[config.mk]
export PLATFORM = ihp-sg13g2
export DESIGN_NAME = seg7_scan_decoder
export DESIGN_NICKNAME = d
export VERILOG_FILES = /design/src/rtl/seg7_scan_decoder.sv
export SDC_FILE = /design/constraint.sdc
export NUM_CORES = 1
export LEC_CHECK = 0
export ABC_AREA = 1
export BUFFER_PORTS_ARGS = -buffer_cell sg13g2_buf_2
export CORE_MARGIN = 20
export CORE_UTILIZATION = 50
export CTS_BUF_LIST = sg13g2_buf_4 sg13g2_buf_8
export DETAILED_ROUTE_END_ITERATION = 8
export GPL_TIMING_DRIVEN = 0
export PLACE_DENSITY = 0.8
export SLEW_MARGIN = 20
export SYNTH_ARGS = -nofsm -noshare
export SYNTH_HDL_FRONTEND = slang
export SYNTH_SLANG_ARGS = --single-unit
[constraint.sdc]
create_clock -name clk -period 1 [get_ports clk]
set_input_delay 0.15 -clock clk [delete_from_list [all_inputs] [get_ports clk]]
set_output_delay 0.15 -clock clk [all_outputs]
set_load 0.03 [all_outputs]
[src/rtl/seg7_scan_decoder.sv]
// Recovers decimal digit codes from a multiplexed, one-hot-scanned 7-segment bus.
// Completed frames are presented on a valid/ready handshake and held until they are accepted.

// Working storage for one digit position: the latest decoded code/err plus a captured flag.
module seg7_scan_slot (
  input  logic       clk,
  input  logic       rst_n,
  input  logic       wr,
  input  logic       clr,
  input  logic [3:0] code_in,
  input  logic       err_in,
  output logic [3:0] code_nxt,
  output logic       err_nxt,
  output logic       seen
);
  logic [3:0] code;
  logic       err;

  assign code_nxt = wr ? code_in : code;
  assign err_nxt  = wr ? err_in  : err;

  always_ff @(posedge clk or negedge rst_n) begin
    if (!rst_n) begin
      code <= '0;
      err  <= 1'b0;
      seen <= 1'b0;
    end else begin
      code <= code_nxt;
      err  <= err_nxt;
      // A capture that lands on a clear still marks the digit as seen.
      seen <= clr ? wr : (seen | wr);
    end
  end
endmodule

module seg7_scan_decoder #(
  parameter int NUM_DIGITS    = 4,
  parameter int STABLE_CYCLES = 4
) (
  input  logic                    clk,
  input  logic                    rst_n,
  input  logic [6:0]              segments,
  input  logic [NUM_DIGITS-1:0]   digit_sel,
  output logic [4*NUM_DIGITS-1:0] digits,
  output logic [NUM_DIGITS-1:0]   digit_err,
  output logic                    frame_valid,
  input  logic                    frame_ready
);
  localparam int SW = NUM_DIGITS + 7;
  localparam int CW = $clog2(STABLE_CYCLES + 1);

  typedef struct packed {
    logic [3:0] code;
    logic       err;
  } dec_t;

  typedef enum logic {COLLECT, HOLD} state_t;

  function automatic dec_t decode(input logic [6:0] p);
    dec_t d;
    d = '{code: 4'hF, err: 1'b1};
    case (p)
      7'b1111110: d = '{code: 4'h0, err: 1'b0};
      7'b0110000: d = '{code: 4'h1, err: 1'b0};
      7'b1101101: d = '{code: 4'h2, err: 1'b0};
      7'b1111001: d = '{code: 4'h3, err: 1'b0};
      7'b0110011: d = '{code: 4'h4, err: 1'b0};
      7'b1011011: d = '{code: 4'h5, err: 1'b0};
      7'b1011111: d = '{code: 4'h6, err: 1'b0};
      7'b1110000: d = '{code: 4'h7, err: 1'b0};
      7'b1111111: d = '{code: 4'h8, err: 1'b0};
      7'b1110011: d = '{code: 4'h9, err: 1'b0};
      7'b1001111: d = '{code: 4'hE, err: 1'b1};
      7'b0000000: d = '{code: 4'hF, err: 1'b0};
      default:    d = '{code: 4'hF, err: 1'b1};
    endcase
    return d;
  endfunction

  logic [SW-1:0] sync1, sync2;
  logic [CW-1:0] stab_cnt;

  // The counter tracks how long sync2 has held its value, so the strobe sees the
  // settled sample directly in the cycle it fires.
  always_ff @(posedge clk or negedge rst_n) begin
    if (!rst_n) begin
      sync1    <= '0;
      sync2    <= '0;
      stab_cnt <= '0;
    end else begin
      sync1 <= {digit_sel, segments};
      sync2 <= sync1;
      if (sync1 != sync2)
        stab_cnt <= '0;
      else if (stab_cnt != CW'(STABLE_CYCLES))
        stab_cnt <= stab_cnt + CW'(1);
    end
  end

  logic [NUM_DIGITS-1:0] s_sel;
  logic [6:0]            s_seg;
  logic                  strobe, cap_ok;
  dec_t                  dec;

  assign s_sel  = sync2[SW-1:7];
  assign s_seg  = sync2[6:0];
  assign strobe = (stab_cnt == CW'(STABLE_CYCLES - 1));
  assign cap_ok = strobe && $onehot(s_sel);
  assign dec    = decode(s_seg);

  state_t state, state_nxt;
  logic   load, clr;
  logic [NUM_DIGITS-1:0][3:0] code_nxt;
  logic [NUM_DIGITS-1:0]      err_nxt;
  logic [NUM_DIGITS-1:0]      mask;

  for (genvar g = 0; g < NUM_DIGITS; g++) begin : g_slot
    seg7_scan_slot u_slot (
      .clk     (clk),
      .rst_n   (rst_n),
      .wr      (cap_ok && s_sel[g]),
      .clr     (clr),
      .code_in (dec.code),
      .err_in  (dec.err),
      .code_nxt(code_nxt[g]),
      .err_nxt (err_nxt[g]),
      .seen    (mask[g])
    );
  end

  always_ff @(posedge clk or negedge rst_n) begin
    if (!rst_n) state <= COLLECT;
    else        state <= state_nxt;
  end

  // Mask-full is judged on the registered mask; the transfer copies the next-state
  // working values so a capture on the transfer edge still makes it into the frame.
  always_comb begin
    state_nxt = state;
    load      = 1'b0;
    clr       = 1'b0;
    case (state)
      COLLECT: if (&mask) begin
        state_nxt = HOLD;
        load      = 1'b1;
        clr       = 1'b1;
      end
      HOLD: if (frame_ready) state_nxt = COLLECT;
      default: state_nxt = COLLECT;
    endcase
  end

  always_ff @(posedge clk or negedge rst_n) begin
    if (!rst_n) begin
      digits      <= '0;
      digit_err   <= '0;
      frame_valid <= 1'b0;
    end else begin
      frame_valid <= (state_nxt == HOLD);
      if (load) begin
        digits    <= code_nxt;
        digit_err <= err_nxt;
      end
    end
  end
endmodule

==> out/qor.yml, run 1 <==
criticalPathCategory: "reg2reg"
cp.arrival_ns: 1.48
period_needed_ns: 1.26
synth_area_leader_cell: "dfrbpq_1"
multi_input_area_mm2: 0.00187
postRouteAntennaNets: 0
cp_top_family: "simple AND/OR/NAND/NOR gates"
min_path_type: "in2async"
io_pins: 35
ys_ff_latch: 70
setup_violations: 44
violations: "max-fanout violations, negative setup slack"
max_stage_delay_ns: 0.21
wl_metal2_um: 5260
metal3RoutedLength_um: 3990
cp_common_cell: "nand2_2"
seq_area_mm2: 0.00345
wl_um: 9720
vias: 2432
cts_tree: "done"
first_global_vias: 2531
hold_viol: 0
antenna_found_initial: 0
wl_per_cell_um: 22.4
clock_skew_ns: 0.00366
synthesis.area_mm2: 0.00539
cts_buffer_depth: 2
period_share: 1.26
setup_slack_ns: -0.260
path_clk_slew_ns: 0.03
ys_types: 23
post-route-util: 0.697
worstSkewPairLatency_ns: 0.33
track_usage: 0.0683
cp-end-kind: "register"
taps: 0
worst_pin_slew_ns: 0.238
start_util: 0.531
fmax_mhz: 794
finalMaxSlewViolations: 0
synth_nets: 305
area_growth_pct: 31.2
grt_pass1_wl_um: 15400
cp_cell_sequence: "nand2_2 -> nor2_2 -> nand2_2 -> nand2_2 -> nor2_2 -> nand3_1 -> buf_4 -> buf_8 -> nand4_1 -> buf_1 -> and2_1"
synth_seq_area_share: 0.636
synth_warnings: 1
drv_fanout: 1
power_w: 0.00607
firstDrtPassIters: 4
path_buf_inv: 3
diodes: 0
post_route_cells_drive_above_1_share: 0.304
via_per_inst: 5.60
numCtsBuffers: 17
postSynthCellCount: 291
dp_hpwl_um: 6210
core_mm2: 0.0101
pre_cts_slack_ns: -0.417
cap_viol_max_count: 0
drc: 0
htreeDepth: 4
vdd_drop_max_uv: 7920
metal4_length_um: 453
die_h_um: 144
cts.root.buffer_cell: "buf_4"
drt-initial-drc-count: 138
slew_headroom: 0.905
io_buffers: 34
synth_top_area_frac: 0.636
nets: 436
die_area_mm2: 0.0207
required_ns: 1.22
rsz0062_at_grt: "yes"
syn_avg_cell_area_um2: 18.5
die_w_um: 144
nFillCells: 427
cp_max_fo: 8
place.gp.congestion: 0.496
grt_max_degree: 17
timing.hold.ws_ns: 0.126
cts.sinks: 70
synth_area_leaders: "dfrbpq_1 64%, nand2_1 5.5%, nand3_1 3.2%"
cp-start-kind: "register"
grt_overflow: 0
p_leak_nw: 250
power.density_mw_per_mm2: 858
crit_slowest_cell: "dfrbpq_2"
status: "finished, violations left"
rows: 26
## layer usage
metal,vias to the layer above,GRT usage,share of wire
Metal1,1267,-,-
Metal2,1081,0.177,0.54
Metal3,80,0.101,0.41
Metal4,4,0.00435,0.047
Metal5,-,0,0.0013
## final timing paths
path / from / endpoint / slack [ns] / depth (start not counted)
max in group asynchronous: rst_n / g_slot[0].u_slot.code[0] / 0.33 / 4
worst max register to register: sync2[4] / g_slot[0].u_slot.code[2] / -0.26 / 11
worst min register to register: sync1[5] / sync2[5] / 0.21 / 0
worst min-delay path: rst_n / g_slot[0].u_slot.code[3] / 0.13 / 2
min in group clk: sync1[5] / sync2[5] / 0.21 / 0
worst max-delay path: sync2[4] / g_slot[0].u_slot.code[2] / -0.26 / 11
## where the power goes
group          internal (W)  switching (W)
Sequential          0.00381      0.0000230
Clock               0.00125       0.000792
Combinational     0.0000958       0.000107
## sequential cells by signal, indices dropped and copies added, names as in the netlist
| name | count |
|---|---|
| g_slot.u_slot.code | 16 |
| sync2 | 11 |
| g_slot.u_slot.err | 4 |
| g_slot.u_slot.seen | 4 |
| frame_valid | 1 |
| stab_cnt | 3 |
| sync1 | 11 |
| digit_err | 4 |
| digits | 16 |
## layout by cell type, fill, tap and decap left out, drive strengths merged
cell,instances
nor2,29
nand3,19
o21ai,12
inv,44
nor3,6
nand2,49
nand2b,17
dfrbpq,70
and2,12
nand4,10
nor2b,1
a21o,2
a21oi,10
nor4,2
mux2,4
dlygate4sd3,12
buf,122
xnor2,4
a22oi,1
xor2,8
## cell type report
cell class / instances / share of cell area
buffer: 4 / 0.00539
sequential: 70 / 0.488
multi-input combinational: 186 / 0.264
clock buffer: 17 / 0.0554
clock inverter: 14 / 0.0108
inverter: 30 / 0.0274
timing repair buffer: 113 / 0.149
## cells in the mapped netlist
cell type / number
nor2b_1: 1
nand2b_1: 17
nor4_1: 2
mux2_1: 4
nand2_1: 41
nand2_2: 8
buf_1: 4
nand4_1: 10
dfrbpq_1: 70
xor2_1: 8
xnor2_1: 4
and2_1: 12
nor2_1: 20
nand3_1: 19
a21o_1: 2
a22oi_1: 1
buf_4: 1
nor2_2: 9
o21ai_1: 12
inv_1: 22
nor3_1: 6
a21oi_1: 10
inv_2: 8
## cell families after synthesis
kind of cell | Yosys count | share of synthesized area
mux | 4 | 0.0135
compound gates | 25 | 0.0437
buf+inv | 35 | 0.0411
simple gates | 145 | 0.233
flops | 70 | 0.636
xor+xnor | 12 | 0.0323
## metrics by stage
step                setup TNS (ns)  cell area [um2]  cells
detailed placement          -11.36             5850    342
global route                -11.31             7070    434
global placement            -21.01             5720    325
floorplan                   -0.996             5410    291
CTS                          -5.57             6950    423
finish                       -7.62             7070    434
## timing repair
item	CTS	global route
hold buffers	12	0
hold endpoints to repair	12	0
gates cloned	0	0
endpoints found under the setup margin	48	47
gates resized for setup	31	15
setup buffers	38	13
pin swaps	31	14
No activity file was read; power rests on OpenSTA's default activity.
==> run 2, diff against run 1 <==
--- a/config.mk
+++ b/config.mk
@@ -6,7 +6,7 @@
 export NUM_CORES = 1
 export LEC_CHECK = 0
 export ABC_AREA = 1
-export BUFFER_PORTS_ARGS = -buffer_cell sg13g2_buf_2
+export BUFFER_PORTS_ARGS = -buffer_cell sg13g2_buf_1
 export CORE_MARGIN = 20
 export CORE_UTILIZATION = 50
 export CTS_BUF_LIST = sg13g2_buf_4 sg13g2_buf_8
==> out/qor.yml, run 2 (synthesis results as in run 1) <==
status: "finished, violations left"
violations: "max-fanout violations, negative setup slack"
hold_viol: 0  # unchanged
dp_hpwl_um: 6300  # +1.4%
r2r_cells: 11  # unchanged
nFillCells: 428  # +0.23%
io_pins: 35  # unchanged
vdd_drop_max_uv: 11000  # +38%
grt_max_degree: 17  # unchanged
multi_input_area_mm2: 0.00191  # +2.1%
setup_slack_ns: -0.292  # -0.0327 ns
wl_um: 10500  # +8.2%
diodes: 0  # unchanged
firstDrtPassIters: 4  # unchanged
max_stage_delay_ns: 0.21  # about the same
setup_violations: 45  # +2.3%
start_util: 0.531  # unchanged
cp-end-kind: "register"
required_ns: 1.22  # about the same
die_area_mm2: 0.0207  # unchanged
min_path_type: "in2async"
pre_cts_slack_ns: -0.430  # -0.0137 ns
r2r_slack_ns: -0.29  # -0.03 ns
numCtsBuffers: 17  # unchanged
grt_pass1_wl_um: 16300  # +5.7%
cts.sinks: 70  # unchanged
post-route-util: 0.716  # +0.0182
core_mm2: 0.0101  # unchanged
drc: 0  # unchanged
rsz0062_at_grt: "yes"
layout_commonest_cell: "buf_1"
r2r_end: "g_slot[0].u_slot.code[2]"
path_clk_slew_ns: 0.03  # about the same
die_w_um: 144  # unchanged
largestRegisters: "digits (16), g_slot.u_slot.code (16)"
rows: 26  # unchanged
final_area_mm2: 0.00726  # +2.6%
cp-start-kind: "register"
vias: 2569  # +5.6%
postRouteAntennaNets: 0  # unchanged
wl_per_cell_um: 23.1  # +3.2%
track_usage: 0.0719  # +0.00364
p_int_w: 0.00515  # about the same
cp_cell_sequence: "buf_1 -> nor2_1 -> nand2_1 -> nand2_2 -> nor2_2 -> nand3_1 -> buf_4 -> buf_8 -> nand4_1 -> buf_1 -> and2_1"
area_growth_pct: 34.7
cp_max_fo: 8  # unchanged
drt-initial-drc-count: 128  # -7.2%
cp_common_cell: "buf_1"
via_per_inst: 5.65  # +0.76%
clock_skew_ns: 0.00619  # +0.00253 ns
first_global_vias: 2629  # +3.9%
io_buffers: 34  # unchanged
die_h_um: 144  # unchanged
r2r-start: "sync2[5]"
period_share: 1.29  # +0.0327
power.density_mw_per_mm2: 838  # -2.3%
cp-endpoint: "g_slot[0].u_slot.code[2]"
criticalPathCategory: "reg2reg"
post_route_cells_drive_above_1_share: 0.246  # -0.0580
drv_fanout: 1  # unchanged
place.gp.congestion: 0.496  # about the same
fmax_mhz: 774  # -2.5%
nets: 457  # +4.8%
period_needed_ns: 1.29  # +0.0327 ns
cap_viol_max_count: 0  # unchanged
worstSkewPairLatency_ns: 0.33  # about the same
finalMaxSlewViolations: 0  # unchanged
crit_start: "sync2[5]"
p_leak_nw: 237  # -5.1%
htreeDepth: 4  # unchanged
cts_tree: "done"
cp.arrival_ns: 1.51  # +0.03 ns
tns_ns: -9.06  # -1.44 ns
crit_slowest_cell: "dfrbpq_2"
cts_buffer_depth: 2  # unchanged
pwr-share-comb: 0.034  # about the same
taps: 0  # unchanged
worst_pin_slew_ns: 0.288  # +0.0503 ns
clkPwrFrac: 0.337  # about the same
sequentialPowerShare: 0.630  # about the same
layout_common_cells: "109 x buf_1, 57 x dfrbpq_1, 30 x inv_1"
power_switching_w: 0.000940  # +2.0%
postPlaceCellArea_mm2: 0.00578  # -1.1%
cts.root.buffer_cell: "buf_4"
slew_headroom: 0.885  # -0.0201
seq_area_mm2: 0.00345  # unchanged
swShare: 0.154  # +0.00266
grt_overflow: 0  # unchanged
antenna_found_initial: 0  # unchanged
## run 2: final cells by class
| type | count | area share |
|---|---|---|
| flip-flops and latches | 70 | 0.476 |
| multi-input cells | 186 | 0.262 |
| repair buffers | 134 | 0.162 |
| clock buffers | 17 | 0.0540 |
| inverters | 30 | 0.0300 |
| clock inverters | 14 | 0.0105 |
| plain buffers | 4 | 0.00525 |
## run 2: worst max-delay path, delay by kind of cell, from the launching register on
kind                   cells  cell delay, ns
buffers and inverters      4            0.36
flip-flops                 1            0.21
AND/OR/NAND/NOR            7            0.62
## run 2: how the worst min path moves through the flow
| stage | from | end | slack (ns) | depth (start not counted) |
|---|---|---|---|---|
| floorplan | segments[0] | sync1[0] | 0.18 | 0 |
| finish | rst_n | g_slot[0].u_slot.code[3] | 0.16 | 2 |
| CTS | rst_n | g_slot[0].u_slot.code[3] | 0.17 | 2 |
| global placement | sync1[5] | sync2[5] | 0.20 | 0 |
| detailed placement | sync1[5] | sync2[5] | 0.20 | 0 |
| global route | rst_n | g_slot[0].u_slot.code[3] | 0.17 | 2 |
## run 2: power groups by stage
stage | clock network [W] | logic (W) | registers [W]
6_report | 0.00205 | 0.000205 | 0.00383
5_1_grt | 0.00219 | 0.000223 | 0.00383
4_1_cts | 0.00207 | 0.000192 | 0.00383
3_5_place_dp | 0 | 0.000135 | 0.00386
3_3_place_gp | 0 | 0.000116 | 0.00388
2_1_floorplan | 0 | 0.0000633 | 0.00386
## run 2: layer usage
layer	wire length, um	GRT usage	up-vias
Metal1	-	-	1316
Metal5	0	0	-
Metal3	4190	0.101	73
Metal2	5790	0.196	1180
Metal4	531	0.00321	0
## run 2: timing repair
| item | 4_1_cts | 5_1_grt |
|---|---|---|
| resized for setup | 47 | 14 |
| endpoints found under the hold margin | 12 | 0 |
| gates cloned | 0 | 0 |
| setup buffers | 70 | 14 |
| pin swaps | 41 | 25 |
| hold buffers | 12 | 0 |
| setup endpoints to repair | 48 | 47 |
## run 2: metrics by stage
stage | hold WS, ns | instances | total power (W)
2_1_floorplan | 0.182 | 291 | 0.00392
3_3_place_gp | 0.203 | 325 | 0.00399
3_5_place_dp | 0.204 | 342 | 0.00400
4_1_cts | 0.168 | 451 | 0.00609
5_1_grt | 0.169 | 455 | 0.00624
6_report | 0.159 | 455 | 0.00609
==> run 3, diff against run 2 <==
--- a/config.mk
+++ b/config.mk
@@ -6,13 +6,13 @@
 export NUM_CORES = 1
 export LEC_CHECK = 0
 export ABC_AREA = 1
-export BUFFER_PORTS_ARGS = -buffer_cell sg13g2_buf_1
+export BUFFER_PORTS_ARGS = -buffer_cell sg13g2_buf_2
 export CORE_MARGIN = 20
-export CORE_UTILIZATION = 50
+export CORE_UTILIZATION = 53
 export CTS_BUF_LIST = sg13g2_buf_4 sg13g2_buf_8
 export DETAILED_ROUTE_END_ITERATION = 8
 export GPL_TIMING_DRIVEN = 0
-export PLACE_DENSITY = 0.8
+export PLACE_DENSITY = 0.84
 export SLEW_MARGIN = 20
 export SYNTH_ARGS = -nofsm -noshare
 export SYNTH_HDL_FRONTEND = slang
==> out/qor.yml, run 3 (synthesis results as in run 1) <==
tns_ns: -11.55  # -2.49 ns
nets: 458  # +0.22%
die_area_mm2: 0.0198  # -4.1%
cts.root.buffer_cell: "buf_4"
first_global_vias: 2568  # -2.3%
period_share: 1.36  # +0.0648
worst_pin_slew_ns: 0.248  # -0.0407 ns
crit_start: "sync2[0]"
pre_cts_slack_ns: -0.436  # -0.00558 ns
cp-endpoint: "digits[5]"
die_h_um: 141  # -2.1%
core_mm2: 0.00948  # -6.5%
post-route-util: 0.774  # +0.0584
vias: 2671  # +4.0%
power.density_mw_per_mm2: 836  # -0.28%
wl_per_cell_um: 25.1  # +8.6%
grt_max_degree: 17  # unchanged
io_pins: 35  # unchanged
die_w_um: 141  # -2.1%
layout_common_cells: "71 x buf_1, 54 x dfrbpq_1, 48 x buf_2"
drt-initial-drc-count: 207  # +62%
r2r_cells: 11  # unchanged
p_leak_nw: 201  # -15%
vdd_drop_max_uv: 10100  # -8.1%
via_per_inst: 5.84  # +3.5%
io_buffers: 34  # unchanged
rows: 25  # -3.8%
period_needed_ns: 1.36  # +0.0648 ns
drv_fanout: 1  # unchanged
post_route_cells_drive_above_1_share: 0.330  # +0.0843
largestRegisters: "digits (16), g_slot.u_slot.code (16)"
r2r_end: "digits[5]"
track_usage: 0.0787  # +0.00680
worstSkewPairLatency_ns: 0.34  # about the same
cp.arrival_ns: 1.58  # +0.07 ns
dp_hpwl_um: 6330  # +0.55%
min_path_type: "reg2reg"
criticalPathCategory: "reg2reg"
drc: 0  # unchanged
slew_headroom: 0.901  # +0.0162
cts_tree: "done"
diodes: 0  # unchanged
area_growth_pct: 36.1
postRouteAntennaNets: 0  # unchanged
wl_um: 11500  # +9.1%
seq_area_mm2: 0.00346  # +0.16%
cap_viol_max_count: 0  # unchanged
multi_input_area_mm2: 0.00189  # -1.0%
grt_pass1_wl_um: 16900  # +3.3%
r2r_slack_ns: -0.36  # -0.06 ns
setup_slack_ns: -0.357  # -0.0648 ns
start_util: 0.569  # +0.0371
htreeDepth: 4  # unchanged
firstDrtPassIters: 4  # unchanged
hold_viol: 0  # unchanged
numCtsBuffers: 17  # unchanged
place.gp.congestion: 0.490  # -1.1%
required_ns: 1.22  # about the same
r2r-start: "sync2[0]"
taps: 0  # unchanged
grt_overflow: 0  # unchanged
fmax_mhz: 737  # -4.8%
path_clk_slew_ns: 0.03  # about the same
status: "finished, violations left"
setup_violations: 46  # +2.2%
hold_path_depth: 0
finalMaxSlewViolations: 0  # unchanged
layout_commonest_cell: "buf_1"
rsz0062_at_grt: "yes"
hp-start: "sync1[5]"
cp_max_fo: 8  # unchanged
clock_skew_ns: 0.00632  # +0.000128 ns
cp-end-kind: "register"
cts_buffer_depth: 2  # unchanged
cp-start-kind: "register"
violations: "max-fanout violations, negative setup slack"
nFillCells: 346  # -19%
cts.sinks: 70  # unchanged
antenna_found_initial: 0  # unchanged
[run 3: changes by cell type in the layout (fill, tap and decap cells not counted), moves of 4 or more]
cell | previous run | this run
buf_1 | 109 | 71
buf_2 | 10 | 48
inv_2 | 10 | 14
nand2_1 | 25 | 32
nand2_2 | 24 | 17
[run 3: routing by layer]
metal / up-vias / routed length, um / part of all wire / GRT usage
Metal1: 1317 / - / - / -
Metal2: 1226 / 6320 / 0.55 / 0.224
Metal3: 125 / 4170 / 0.36 / 0.0992
Metal4: 3 / 973 / 0.085 / 0.00926
Metal5: - / 5 / 0.00044 / 0
[run 3: what timing repair did]
action | CTS | global route
resized for setup | 46 | 20
setup buffers | 71 | 17
endpoints found under the hold margin | 12 | 0
pin swaps | 29 | 20
endpoints found under the setup margin | 48 | 48
hold buffers | 12 | 0
[run 3: critical path, stage by stage (launching register included)]
cell,delay (ns)
dfrbpq_2,0.21
nand2_2,0.10
nor2_2,0.12
nand2_1,0.12
nand2_1,0.09
nor2_2,0.05
nand3_1,0.06
buf_4,0.10
buf_8,0.08
nand4_1,0.16
nand3_1,0.10
nand2_1,0.05
[run 3: worst min path at each step]
stage	endpoint	slack, ns
final	sync2[5]	0.21
after global routing	sync2[5]	0.22
after CTS	sync2[5]	0.21
after detailed placement	sync2[5]	0.20
after global placement	sync2[5]	0.20
after floorplan	sync1[0]	0.18
[run 3: final cells by class]
cell class / count / share of cell area
Inverter: 30 / 0.0279
Clock buffer: 17 / 0.0534
Sequential cell: 70 / 0.471
Clock inverter: 15 / 0.0111
Buffer: 3 / 0.00420
Timing Repair Buffer: 136 / 0.175
Multi-Input combinational cell: 186 / 0.257
[run 3: power by group]
| group | switching (W) | internal, W |
|---|---|---|
| registers | 0.0000255 | 0.00381 |
| clock network | 0.000834 | 0.00125 |
| logic | 0.000114 | 0.000103 |
[run 3: metrics by stage]
stage          cell area, um2  power, W  cells  hold WS, ns
2_1_floorplan            5410   0.00392    291        0.182
3_3_place_gp             5720   0.00399    325        0.203
3_5_place_dp             5850   0.00401    342        0.205
4_1_cts                  7240   0.00611    454        0.212
5_1_grt                  7340   0.00629    457        0.217
6_report                 7340   0.00614    457        0.209
